### src/rtl/gerador_de_sequencia.sv
// Serial pattern transmitter: shifts a programmable 1..PAT_W bit pattern out MSB-first,
// repeated a programmable number of times with an optional idle gap between repetitions.
module gerador_de_sequencia #(
  parameter int   PAT_W    = 8,
  parameter int   REP_W    = 4,
  parameter int   GAP_W    = 4,
  parameter logic IDLE_BIT = 1'b1
) (
  input  logic                   clk,
  input  logic                   rst,
  input  logic                   start,
  input  logic                   abort,
  input  logic [PAT_W-1:0]       pattern,
  input  logic [$clog2(PAT_W):0] pat_len,
  input  logic [REP_W-1:0]       reps,
  input  logic [GAP_W-1:0]       gap,
  output logic                   out,
  output logic                   out_valid,
  output logic                   busy,
  output logic                   done,
  output logic                   err
);

  localparam int LW = $clog2(PAT_W) + 1;
  localparam int IW = (PAT_W > 1) ? $clog2(PAT_W) : 1;

  typedef enum logic [1:0] {IDLE, SEND, GAP, FINISH} state_t;

  state_t             state_q, state_d;
  logic [PAT_W-1:0]   patReg_q, patReg_d;
  logic [LW-1:0]      lenReg_q, lenReg_d;
  logic [GAP_W-1:0]   gapReg_q, gapReg_d;
  logic [IW-1:0]      idx_q, idx_d;
  logic [REP_W-1:0]   repCnt_q, repCnt_d;
  logic [GAP_W-1:0]   gapCnt_q, gapCnt_d;
  logic               out_q, out_d;
  logic               outValid_q, outValid_d;
  logic               busy_q, busy_d;
  logic               done_q, done_d;
  logic               err_q, err_d;

  logic [IW-1:0]      startIdx, lastIdx, prevIdx;
  logic               legal;

  always_ff @(posedge clk) begin
    if (!rst) begin
      state_q    <= IDLE;
      patReg_q   <= '0;
      lenReg_q   <= '0;
      gapReg_q   <= '0;
      idx_q      <= '0;
      repCnt_q   <= '0;
      gapCnt_q   <= '0;
      out_q      <= IDLE_BIT;
      outValid_q <= 1'b0;
      busy_q     <= 1'b0;
      done_q     <= 1'b0;
      err_q      <= 1'b0;
    end else begin
      state_q    <= state_d;
      patReg_q   <= patReg_d;
      lenReg_q   <= lenReg_d;
      gapReg_q   <= gapReg_d;
      idx_q      <= idx_d;
      repCnt_q   <= repCnt_d;
      gapCnt_q   <= gapCnt_d;
      out_q      <= out_d;
      outValid_q <= outValid_d;
      busy_q     <= busy_d;
      done_q     <= done_d;
      err_q      <= err_d;
    end
  end

  // Outputs are computed for the state being entered so they can be registered
  // and still show the first pattern bit in the cycle right after start.
  always_comb begin
    state_d    = state_q;
    patReg_d   = patReg_q;
    lenReg_d   = lenReg_q;
    gapReg_d   = gapReg_q;
    idx_d      = idx_q;
    repCnt_d   = repCnt_q;
    gapCnt_d   = gapCnt_q;
    out_d      = IDLE_BIT;
    outValid_d = 1'b0;
    busy_d     = 1'b0;
    done_d     = 1'b0;
    err_d      = 1'b0;

    startIdx = IW'(pat_len - LW'(1));
    lastIdx  = IW'(lenReg_q - LW'(1));
    prevIdx  = idx_q - IW'(1);
    legal    = (pat_len != '0) && (pat_len <= LW'(PAT_W)) && (reps != '0);

    case (state_q)
      IDLE: begin
        if (start) begin
          if (legal) begin
            state_d    = SEND;
            patReg_d   = pattern;
            lenReg_d   = pat_len;
            repCnt_d   = reps;
            gapReg_d   = gap;
            idx_d      = startIdx;
            out_d      = pattern[startIdx];
            outValid_d = 1'b1;
            busy_d     = 1'b1;
          end else begin
            err_d = 1'b1;
          end
        end
      end
      SEND: begin
        if (abort) begin
          state_d = IDLE;
        end else if (idx_q != '0) begin
          idx_d      = prevIdx;
          out_d      = patReg_q[prevIdx];
          outValid_d = 1'b1;
          busy_d     = 1'b1;
        end else if (repCnt_q == REP_W'(1)) begin
          state_d = FINISH;
          done_d  = 1'b1;
        end else begin
          repCnt_d = repCnt_q - REP_W'(1);
          if (gapReg_q == '0) begin
            idx_d      = lastIdx;
            out_d      = patReg_q[lastIdx];
            outValid_d = 1'b1;
            busy_d     = 1'b1;
          end else begin
            state_d  = GAP;
            gapCnt_d = gapReg_q;
            busy_d   = 1'b1;
          end
        end
      end
      // gapCnt_q counts the gap cycles still to show, including the current one
      GAP: begin
        if (abort) begin
          state_d = IDLE;
        end else if (gapCnt_q == GAP_W'(1)) begin
          state_d    = SEND;
          idx_d      = lastIdx;
          out_d      = patReg_q[lastIdx];
          outValid_d = 1'b1;
          busy_d     = 1'b1;
        end else begin
          gapCnt_d = gapCnt_q - GAP_W'(1);
          busy_d   = 1'b1;
        end
      end
      FINISH: begin
        state_d = IDLE;
      end
      default: begin
        state_d = IDLE;
      end
    endcase
  end

  assign out       = out_q;
  assign out_valid = outValid_q;
  assign busy      = busy_q;
  assign done      = done_q;
  assign err       = err_q;

endmodule

### config.mk
export PLATFORM = asap7
export DESIGN_NAME = gerador_de_sequencia
export DESIGN_NICKNAME = d
export VERILOG_FILES = /design/src/rtl/gerador_de_sequencia.sv
export SDC_FILE = /design/constraint.sdc
export NUM_CORES = 1
export LEC_CHECK = 0
export BUFFER_PORTS_ARGS = -buffer_cell BUFx2_ASAP7_75t_R
export CAP_MARGIN = 10
export CORE_ASPECT_RATIO = 0.7
export CORE_MARGIN = 1
export CORE_UTILIZATION = 30
export CORNER = BC
export CTS_BUF_LIST = BUFx4_ASAP7_75t_R BUFx8_ASAP7_75t_R BUFx16f_ASAP7_75t_R
export CTS_CLUSTER_DIAMETER = 30
export DETAILED_ROUTE_END_ITERATION = 10
export PLACE_DENSITY = 0.48
export SKIP_LAST_GASP = 1
export SLEW_MARGIN = 20
export SYNTH_ARGS = -nofsm -noshare
export SYNTH_HDL_FRONTEND = slang
export SYNTH_SLANG_ARGS = --single-unit
### constraint.sdc
# times in ps, capacitances in fF
create_clock -name clk -period 290 [get_ports clk]
set_clock_uncertainty 20 [all_clocks]
set_input_delay 72.5 -clock clk [delete_from_list [all_inputs] [get_ports clk]]
set_output_delay 72.5 -clock clk [all_outputs]
set_load 2 [all_outputs]
==> flow_summary.yaml, run 1 <==
status:
  status: "finished clean"
floorplanning:
  num_rows: 31
  core_area_sq_um: 101
  io_pins: 29
  die-height_um: 10.5
  die-area_sq_um: 149
  start_util: 0.307
  die_w_um: 14.2
synth:
  synth_xor_area_frac: 0.0155
  ys_seq_elements: 33
  synthCells: 259
  synthAdderAreaFrac: 0
  yosysWarnings: 1
  synth.distinct_cells: 31
  syn_area_sq_um: 31.1
  ys_seq_area_frac: 0.310
  syn_area_per_cell_sq_um: 0.120
  synthesis.nets: 283
  synth_simple_gate_area_share: 0.239
  synth_comb_area_leader: "compound AO/OA/AOI/OAI gates"
  synth_compound_area_frac: 0.354
placement:
  port_buffers: 28
  dp.cells: 343
  hpwl_um: 562
  routabilityCongestion: 0.557
setup_path:
  cp_num_buf_inv: 1
  cp-end-kind: "register"
  max_stage_delay_ps: 49
  cpMostUsedCell: "OA21x2"
  startpoint_type: "register"
  critPathRequiredTime_ps: 309
  crit_chain: "INVx1 -> AND3x1 -> OAI21x1 -> OA211x2 -> OA21x2 -> OA21x2"
  cpLargestDelayFamily: "compound AO/OA/AOI/OAI gates"
  critPathKind: "register to register"
  arrival_ps: 237
  critPathSlowestCell: "DFFHQNx1"
  rr_worst_depth: 6
  path_depth: 6
  path_max_fanout: 8
route:
  routedWlPerCell_um: 2.09
  first_pass_iters: 3
  detail-route-antenna-nets: 0
  avgViaCountPerCell: 7.04
  drt-initial-drc-count: 48
  routed_wl_um: 732
  m3RoutedLength_um: 285
  drc: 0
  wl_m2_um: 367
  vias: 2472
  dr_wl_m4_um: 66
clocking:
  cts_hold_buf: 0
  cts_max_level: 2
  clock_latency_ps: 42
  cts_tree: "done"
  postCtsSetupBuffers: 0
  clkTransAtPathRegs_ps: 17
  cts_sinks: 33
  numCtsBuffers: 5
  clockBufferDepth: 2
  cts_root_buf: "BUFx4"
  cts_resized: 0
power:
  p_leak_nw: 21.9
  ir_drop_mv: 3.08
  powerDensity_mw_per_mm2: 15500
global_route:
  grt_max_degree: 29
  grt_pass1_wl_um: 1150
  grt_pass1_vias: 2200
  grt_use_total: 0.0619
  grt.overflow.total: 0
cells_and_area:
  final_cells: 351
  final_cell_mix: "DFFHQNx1 (33), INVx1 (29), AO21x1 (29), BUFx2 (28), OA211x2 (26)"
  n_antenna_cell: 0
  area_delta_synth_final_pct: 14.3
  fin_nets: 312
  drive_above_1_share: 0.381
  final_common_cell: "DFFHQNx1"
  n_fill_cell: 512
flow_run:
  cap_violations: 0
timing:
  maxSlewViolCount: 0
  fin_crit_ps: 218
  hold_viol: 0
  setup_viol: 0
  finalSetupTns_ps: 0
  grt_setup_unrepaired: "false"
  finalCritPeriodShare: 0.752
  max_slew.worst_pin.slew_ps: 73.8
  fmax_mhz: 4590
  slew_headroom: 0.769
min_path:
  hold_depth: 1
  hold_class: "register to register"
[final timing paths]
kind,from,endpoint,slack [ps]
hold / removal,gapCnt_q[0]$_SDFFE_PN0P_,gapCnt_q[0]$_SDFFE_PN0P_,29
hold reg to reg,gapCnt_q[0]$_SDFFE_PN0P_,gapCnt_q[0]$_SDFFE_PN0P_,29
setup reg to reg,state_q[0]$_SDFFE_PN0P_,idx_q[2]$_SDFFE_PN0P_,72
setup / recovery,state_q[0]$_SDFFE_PN0P_,idx_q[2]$_SDFFE_PN0P_,72
[registers in the layout, summed over array words and instances (netlist names), 2 cells and up]
signal / flops
patReg_q: 8
gapCnt_q: 4
idx_q: 3
state_q: 2
gapReg_q: 4
lenReg_q: 3
repCnt_q: 4
[synthesized netlist by cell type (all sizes together)]
cell type / n / area (sq um)
INV: 29 / 1.27
XNOR2: 3 / 0.481
AOI22: 2 / 0.292
AOI221: 2 / 0.408
AO21: 29 / 2.54
NAND3: 1 / 0.160
AO32: 6 / 0.700
AO22: 1 / 0.131
AND2: 15 / 1.31
DFFHQN: 33 / 9.62
OA31: 2 / 0.437
OR2: 2 / 0.175
OR3: 11 / 0.962
AOI21: 6 / 0.700
AOI211: 1 / 0.175
OA22: 1 / 0.146
OAI21: 3 / 0.350
NOR2: 12 / 1.05
OA21: 14 / 1.43
OA211: 26 / 3.03
OR4: 3 / 0.306
AND3: 15 / 1.31
AO31: 1 / 0.233
NAND2: 18 / 1.63
AND4: 5 / 0.510
AO221: 2 / 0.292
BUF: 15 / 1.28
OAI22: 1 / 0.146
[final cells by class]
cell class | count | area [sq um] | area share
clock buffers | 7 | 1.01 | 0.0283
flip-flops and latches | 33 | 9.62 | 0.271
multi-input cells | 182 | 18.9 | 0.532
well taps | 62 | 1.81 | 0.0509
inverters | 29 | 1.27 | 0.0357
clock inverters | 1 | 0.0729 | 0.00205
repair buffers | 37 | 2.83 | 0.0796
[kinds of logic (layout without fill, tap and decap cells)]
| kind of cell | after synthesis | after routing |
|---|---|---|
| buffers and inverters | 44 | 74 |
| flip-flops | 33 | 33 |
| AND/OR/NAND/NOR | 82 | 82 |
| AO/OA/AOI/OAI | 97 | 97 |
| XOR/XNOR | 3 | 3 |
[power breakdown]
part | internal (W) | leakage [nW] | switching (W) | total, W
logic | 0.0000956 | 15.7 | 0.0000896 | 0.000185
clock network | 0.0000893 | 0.908 | 0.0000655 | 0.000155
registers | 0.000195 | 5.35 | 0.0000171 | 0.000212
total | 0.000379 | 21.9 | 0.000172 | 0.000552
[per-stage QoR]
stage / hold WS, ps / util / power [W] / cell area [sq um] / setup WS, ps
6_report: 28.8 / 0.351 / 0.000552 / 35.5 / 72.0
3_5_place_dp: 28.1 / 0.340 / 0.000402 / 34.4 / 27.7
2_1_floorplan: 25.7 / - / 0.000374 / 31.1 / 8.12
3_3_place_gp: 28.9 / 0.340 / 0.000404 / 34.4 / 31.9
5_1_grt: 27.2 / 0.351 / 0.000568 / 35.5 / 66.6
4_1_cts: 28.5 / 0.351 / 0.000553 / 35.5 / 74.1
[worst register-to-register path, delay by kind of cell (launching register included)]
family | cells | stage delay, ps
and+or+nand+nor | 1 | 29
DFF | 1 | 49
AOI/OAI and AO/OA | 4 | 86
buffers and inverters | 1 | 32
[per-layer routing]
metal,vias up,track usage,share of wire
M1,985,-,-
M2,1346,0.175,0.50
M3,127,0.0925,0.39
M4,14,0.0258,0.090
M5,0,0.0131,0.016
M6,0,0,0
M7,-,0,0
(Power assumes the default switching activity.)
==> run 2: changes to the inputs <==
--- a/config.mk
+++ b/config.mk
@@ -5,6 +5,7 @@
 export SDC_FILE = /design/constraint.sdc
 export NUM_CORES = 1
 export LEC_CHECK = 0
+export ABC_AREA = 1
 export BUFFER_PORTS_ARGS = -buffer_cell BUFx2_ASAP7_75t_R
 export CAP_MARGIN = 10
 export CORE_ASPECT_RATIO = 0.7
@@ -14,7 +15,7 @@
 export CTS_BUF_LIST = BUFx4_ASAP7_75t_R BUFx8_ASAP7_75t_R BUFx16f_ASAP7_75t_R
 export CTS_CLUSTER_DIAMETER = 30
 export DETAILED_ROUTE_END_ITERATION = 10
-export PLACE_DENSITY = 0.48
+export PLACE_DENSITY = 0.49
 export SKIP_LAST_GASP = 1
 export SLEW_MARGIN = 20
 export SYNTH_ARGS = -nofsm -noshare
==> constraint.sdc (replaced) <==
# times in ps, capacitances in fF
create_clock -name clk -period 200 [get_ports clk]
set_clock_uncertainty 20 [all_clocks]
set_input_delay 50 -clock clk [delete_from_list [all_inputs] [get_ports clk]]
set_output_delay 50 -clock clk [all_outputs]
set_load 2 [all_outputs]
==> run 2 against run 1 <==
Combinational power grew to 3.9 times the previous value. Global-route usage decreased by 0.37 points. Die area up 16%. Final area rose by 31%. Sequential cell count stayed put. Sequential share of layout area down 6.3 points. Critical path type unchanged. Critical endpoint is now gapCnt_q[0]$_SDFFE_PN0P_.
==> flow_summary.yaml, run 2 <==
clocking:
  clockBufferDepth: 2
  cts_hold_buf: 0
  cts_tree: "done"
  postCtsSetupBuffers: 0
  clkTransAtPathRegs_ps: 17
  cts_sinks: 33
  numCtsBuffers: 5
  cts_root_buf: "BUFx4"
  cts_max_level: 2
  cts_resized: 0
  clock_latency_ps: 42
setup_path:
  max_stage_delay_ps: 43
  critPathSlowestCell: "DFFHQNx2"
  cp-end-kind: "register"
  path_max_fanout: 6
  crit_chain: "AND3x1 -> INVx5 -> NOR2x2 -> INVx2 -> NAND2x2 -> NAND2x2 -> AND2x4 -> NOR2x2"
  startpoint_type: "register"
  critPathKind: "register to register"
  arrival_ps: 208
  critPathRequiredTime_ps: 214
floorplanning:
  start_util: 0.305
  num_rows: 34
  io_pins: 29
  core_area_sq_um: 121
  die-height_um: 11.3
  die_w_um: 15.3
  die-area_sq_um: 173
timing:
  slew_headroom: 0.824
  fin_crit_ps: 193
  maxSlewViolCount: 0
  hold_viol: 0
  max_slew.worst_pin.slew_ps: 56.4
  setup_viol: 0
  fmax_mhz: 5180
  finalCritPeriodShare: 0.966
  grt_setup_unrepaired: "false"
  hold_ws_ps: 1.41
route:
  detail-route-antenna-nets: 0
  wl_m2_um: 376
  dr_wl_m4_um: 49
  drt-initial-drc-count: 33
  drc: 0
  routed_wl_um: 754
  vias: 2678
  avgViaCountPerCell: 5.80
  m3RoutedLength_um: 309
  first_pass_iters: 2
  routedWlPerCell_um: 1.63
power:
  powerDensity_mw_per_mm2: 26700
  p_leak_nw: 30.8
  ir_drop_mv: 4.71
synth:
  synth_top_cell_area_share: 0.260
  syn_area_per_cell_sq_um: 0.119
  synthCells: 310
  synthesis.nets: 334
  ys_seq_area_frac: 0.260
  async_reset_ff_frac: 0
  netlist_top_cells_area: "DFFHQNx1 (26%), AOI21x1 (12%), NOR2x1 (9.0%), OAI21x1 (8.2%), NAND2x1 (7.8%)"
  syn_area_sq_um: 37.0
  synth_ff_type: "DFFHQNx1"
  synth.distinct_cells: 29
  ys_seq_elements: 33
  synth_most_common_cell: "AOI21x1"
  yosys.area.top_type: "DFFHQNx1"
  yosysWarnings: 1
  synth_common_cells: "AOI21x1 (39), NOR2x1 (38), INVx1 (35)"
global_route:
  grt_pass1_vias: 2590
  grt_use_total: 0.0582
  grt.overflow.total: 0
  grt_pass1_wl_um: 1250
  grt_max_degree: 22
cells_and_area:
  final_common_cell: "BUFx3"
  n_fill_cell: 614
  ff_latch_area_sq_um: 9.64
  final_cell_mix: "BUFx3 (49), AOI21x1 (39), NOR2x1 (38), INVx1 (35), NAND2x1 (33)"
  largest_reg_flops: 8
  n_antenna_cell: 0
  drive_above_1_share: 0.406
  final_util: 0.382
  regMostFlops: "patReg_q"
  final_area_sq_um: 46.4
  fin_nets: 417
  multiInputGateArea_sq_um: 24.3
  final_cells: 462
  area_delta_synth_final_pct: 25.4
min_path:
  hold_class: "input pin to register"
flow_run:
  cap_violations: 0
placement:
  placed_area_sq_um: 45.5
  hpwl_um: 629
  routabilityCongestion: 0.532
  dp.cells: 452
  port_buffers: 28
status:
  status: "finished clean"
## run 2: changes by cell type after synthesis, moves of 10 or more
cell,change
NOR2x1,+26
OR3x1,-11
AND3x1,-10
AO21x1,-15
AOI21x1,+33
NOR2x2,+11
OA211x2,-26
OAI21x1,+23
NAND2x1,+16
## run 2: layout make-up
| cell class | instances | share of cell area |
|---|---|---|
| sequential | 33 | 0.208 |
| inverter | 42 | 0.0430 |
| multi-input combinational | 223 | 0.523 |
| clock buffer | 6 | 0.0132 |
| clock inverter | 2 | 0.00251 |
| timing repair buffer | 88 | 0.168 |
| tap | 68 | 0.0427 |
## run 2: cells by family (layout without fill, tap and decap cells)
logic type,count (synthesis),count (layout),share of synthesized area
and+or+nand+nor,117,117,0.321
xor gates and xnor gates,7,7,0.0303
AOI/OAI and AO/OA,99,99,0.301
DFF,33,33,0.260
buffers and inverters,54,138,0.0874
## run 2: per-layer routing
layer / track usage / part of all wire / vias up
M1: - / - / 1159
M2: 0.153 / 0.50 / 1411
M3: 0.0992 / 0.41 / 85
M4: 0.0198 / 0.065 / 23
M5: 0.0126 / 0.024 / 0
M6: 0 / 0 / 0
M7: 0 / 0 / -
## run 2: power by group
part / internal, W / switching (W) / total (W)
logic: 0.000336 / 0.000383 / 0.000719
registers: 0.000319 / 0.0000337 / 0.000352
clock network: 0.0000749 / 0.0000932 / 0.000168
total: 0.000729 / 0.000510 / 0.00124
## run 2: worst paths after layout
path	endpoint	from	cells after the start	slack (ps)
worst min-delay path	gapReg_q[0]$_SDFFE_PN0P_	gap[0]	3	1
worst min register to register	patReg_q[7]$_SDFFE_PN0P_	patReg_q[7]$_SDFFE_PN0P_	1	16
worst max register to register	gapCnt_q[0]$_SDFFE_PN0P_	idx_q[2]$_SDFFE_PN0P_	8	7
worst max-delay path	gapCnt_q[0]$_SDFFE_PN0P_	idx_q[2]$_SDFFE_PN0P_	8	7
## run 2: critical path: cells and delay by family (launching register included)
family | cells | cell delay (ps)
simple gates | 6 | 101
flops | 1 | 43
buf+inv | 2 | 18
## run 2: through the flow
step	total power, W	TNS (ps)	worst slack, ps
final	0.00124	0	6.86
after detailed placement	0.00108	-136	-7.82
after global placement	0.00108	-110	-6.62
after floorplan	0.000913	-45.9	-8.58
after CTS	0.00125	0	7.02
after global routing	0.00129	0	0.687
==> run 3: changes to the inputs <==
--- a/config.mk
+++ b/config.mk
@@ -15,7 +15,8 @@
 export CTS_BUF_LIST = BUFx4_ASAP7_75t_R BUFx8_ASAP7_75t_R BUFx16f_ASAP7_75t_R
 export CTS_CLUSTER_DIAMETER = 30
 export DETAILED_ROUTE_END_ITERATION = 10
-export PLACE_DENSITY = 0.49
+export MAX_ROUTING_LAYER = M5
+export PLACE_DENSITY = 0.57
 export SKIP_LAST_GASP = 1
 export SLEW_MARGIN = 20
 export SYNTH_ARGS = -nofsm -noshare
==> constraint.sdc (replaced) <==
# times in ps, capacitances in fF
create_clock -name clk -period 200 [get_ports clk]
set_clock_uncertainty 20 [all_clocks]
set_input_delay 50 -clock clk [delete_from_list [all_inputs] [get_ports clk]]
set_output_delay 50 -clock clk [all_outputs]
set_load 1 [all_outputs]
==> run 3 against run 2 <==
Via count grew 0.26%. First-iteration DRC count down 3.0%. Register-to-register slack lost 3 ps. Non-clock buffer count shrank 7. Critical path depth rose by 1. Setup slack lost 3.3 ps. Final cell count decreased by 1.5%. Die area stayed put. Sequential cell count did not move. Wire length shrank 4.8%. Final area is 1.1% lower.
==> flow_summary.yaml, run 3 (synthesis results as in run 2) <==
status:
  status: "finished clean"
setup_path:
  crit_path_start: "state_q[1]$_SDFFE_PN0P_"
  critPathSlowestCell: "DFFHQNx1"
  cp-end-kind: "register"
  crit_chain: "INVx3 -> NOR2x2 -> BUFx3 -> INVx2 -> BUFx3 -> AO21x1 -> OA22x2 -> NAND2x1 -> AOI21x1"
  rr_worst_depth: 9
  cp-endpoint: "repCnt_q[1]$_SDFFE_PN0P_"
  max_stage_delay_ps: 46
  path_depth: 9
  path_max_fanout: 4
  arrival_ps: 207
  cpLargestDelayFamily: "buffers and inverters"
  worstReg2RegStart: "state_q[1]$_SDFFE_PN0P_"
  startpoint_type: "register"
  cpMostUsedCell: "BUFx3"
  r2r-end: "repCnt_q[1]$_SDFFE_PN0P_"
  critPathKind: "register to register"
  r2r_setup_slack_ps: 4
  cp_num_buf_inv: 4
  critPathRequiredTime_ps: 210
clocking:
  postCtsSetupBuffers: 0
  clock_latency_ps: 42
  cts_tree: "done"
  clockBufferDepth: 2
  cts_hold_buf: 0
  numCtsBuffers: 5
  cts_sinks: 33
  cts_max_level: 2
  cts_root_buf: "BUFx4"
  clkTransAtPathRegs_ps: 17
route:
  avgViaCountPerCell: 5.90
  routedWlPerCell_um: 1.58
  routed_wl_um: 718
  drc: 0
  first_pass_iters: 3
  drt-initial-drc-count: 32
  vias: 2685
  detail-route-antenna-nets: 0
global_route:
  grt_pass1_wl_um: 1180
  grt.overflow.total: 0
  grt_pass1_vias: 2477
  grt_max_degree: 24
  grt_use_total: 0.0704
power:
  clkPwrFrac: 0.154
  p_comb_frac: 0.562
  powerDensity_mw_per_mm2: 27000
  p_switching_w: 0.000496
  pwr-share-seq: 0.284
  internal-power_w: 0.000743
  swShare: 0.401
  ir_drop_mv: 5.18
  p_leak_nw: 30.3
timing:
  fmax_mhz: 5090
  fin_crit_ps: 196
  finalCritPeriodShare: 0.982
  max_slew.worst_pin.slew_ps: 55.2
  hold_viol: 0
  slew_headroom: 0.827
  setup_ws_ps: 3.55
  setup_viol: 0
  maxSlewViolCount: 0
  grt_setup_unrepaired: "true"
cells_and_area:
  regMostFlops: "patReg_q"
  final_cell_mix: "BUFx3 (49), AOI21x1 (39), NOR2x1 (38), INVx1 (35), DFFHQNx1 (32)"
  fin_nets: 410
  n_antenna_cell: 0
  drive_above_1_share: 0.403
  multiInputGateArea_sq_um: 24.4
  area_delta_synth_final_pct: 23.9
  largest_reg_flops: 8
  final_common_cell: "BUFx3"
  n_fill_cell: 606
  final_cells: 455
  ff_latch_area_sq_um: 9.64
floorplanning:
  start_util: 0.305
  die-height_um: 11.3
  io_pins: 29
  die-area_sq_um: 173
  core_area_sq_um: 121
  num_rows: 34
  die_w_um: 15.3
placement:
  port_buffers: 28
  routabilityCongestion: 0.580
  hpwl_um: 607
  dp.cells: 447
  post-place-ws_ps: -13.3
min_path:
  hold_class: "input pin to register"
flow_run:
  cap_violations: 0
==> run 3: cell types whose count changed in the layout (fill, tap and decap cells not counted), sizes merged <==
cell,change
BUF,-5
INV,-2
==> run 3: timing repair <==
item                       4_1_cts  5_1_grt
resized for setup                1        3
pin swaps                        0        2
setup endpoints to repair        2       14
==> run 3: metrics by stage <==
| stage | hold WS [ps] | area, sq um | utilization | total power, W | setup TNS (ps) |
|---|---|---|---|---|---|
| after floorplan | 15.2 | 37.4 | - | 0.000912 | -45.9 |
| after global placement | 17.5 | 44.8 | 0.369 | 0.00105 | -227 |
| after detailed placement | 16.9 | 44.8 | 0.369 | 0.00105 | -236 |
| after CTS | 1.50 | 45.8 | 0.377 | 0.00124 | 0 |
| after global routing | 0.828 | 45.9 | 0.378 | 0.00128 | -1.50 |
| final | 1.95 | 45.9 | 0.378 | 0.00124 | 0 |
==> run 3: routing by layer <==
metal / share of wire / track usage / wire, um / vias to the layer above
M7: 0 / - / 0 / -
M6: 0 / - / 0 / 0
M5: 0.017 / 0.00942 / 12 / 0
M4: 0.060 / 0.0188 / 43 / 18
M3: 0.39 / 0.0837 / 277 / 89
M2: 0.54 / 0.154 / 385 / 1433
M1: - / - / - / 1145
==> run 3: worst min-delay path by stage <==
stage	from	to	slack [ps]	cells past startpoint
6_report	gap[0]	gapReg_q[0]$_SDFFE_PN0P_	2	3
5_1_grt	gap[2]	gapReg_q[2]$_SDFFE_PN0P_	0.8	2
4_1_cts	gap[0]	gapReg_q[0]$_SDFFE_PN0P_	2	3
3_5_place_dp	patReg_q[7]$_SDFFE_PN0P_	patReg_q[7]$_SDFFE_PN0P_	17	1
3_3_place_gp	patReg_q[7]$_SDFFE_PN0P_	patReg_q[7]$_SDFFE_PN0P_	17	1
2_1_floorplan	patReg_q[7]$_SDFFE_PN0P_	patReg_q[7]$_SDFFE_PN0P_	15	1
==> run 3: power by group through the flow <==
stage,logic [W],clock network [W],registers [W]
after detailed placement,0.000693,0,0.000361
after floorplan,0.000545,0,0.000366
after CTS,0.000696,0.000193,0.000353
after global routing,0.000727,0.000200,0.000355
final,0.000696,0.000191,0.000352
after global placement,0.000691,0,0.000361
==> run 3: worst reg2reg max path, delay by kind of cell, from the launching register on <==
| family | cells | stage delay (ps) |
|---|---|---|
| AOI/OAI and AO/OA | 3 | 38 |
| buffers and inverters | 4 | 59 |
| DFF | 1 | 46 |
| and+or+nand+nor | 2 | 23 |
==> run 3: cell type report <==
type                       instances  area share
inverter                          42      0.0435
clock buffer                       8      0.0194
multi-input combinational        223       0.532
tap                               68      0.0432
sequential                        33       0.210
timing repair buffer              81       0.152
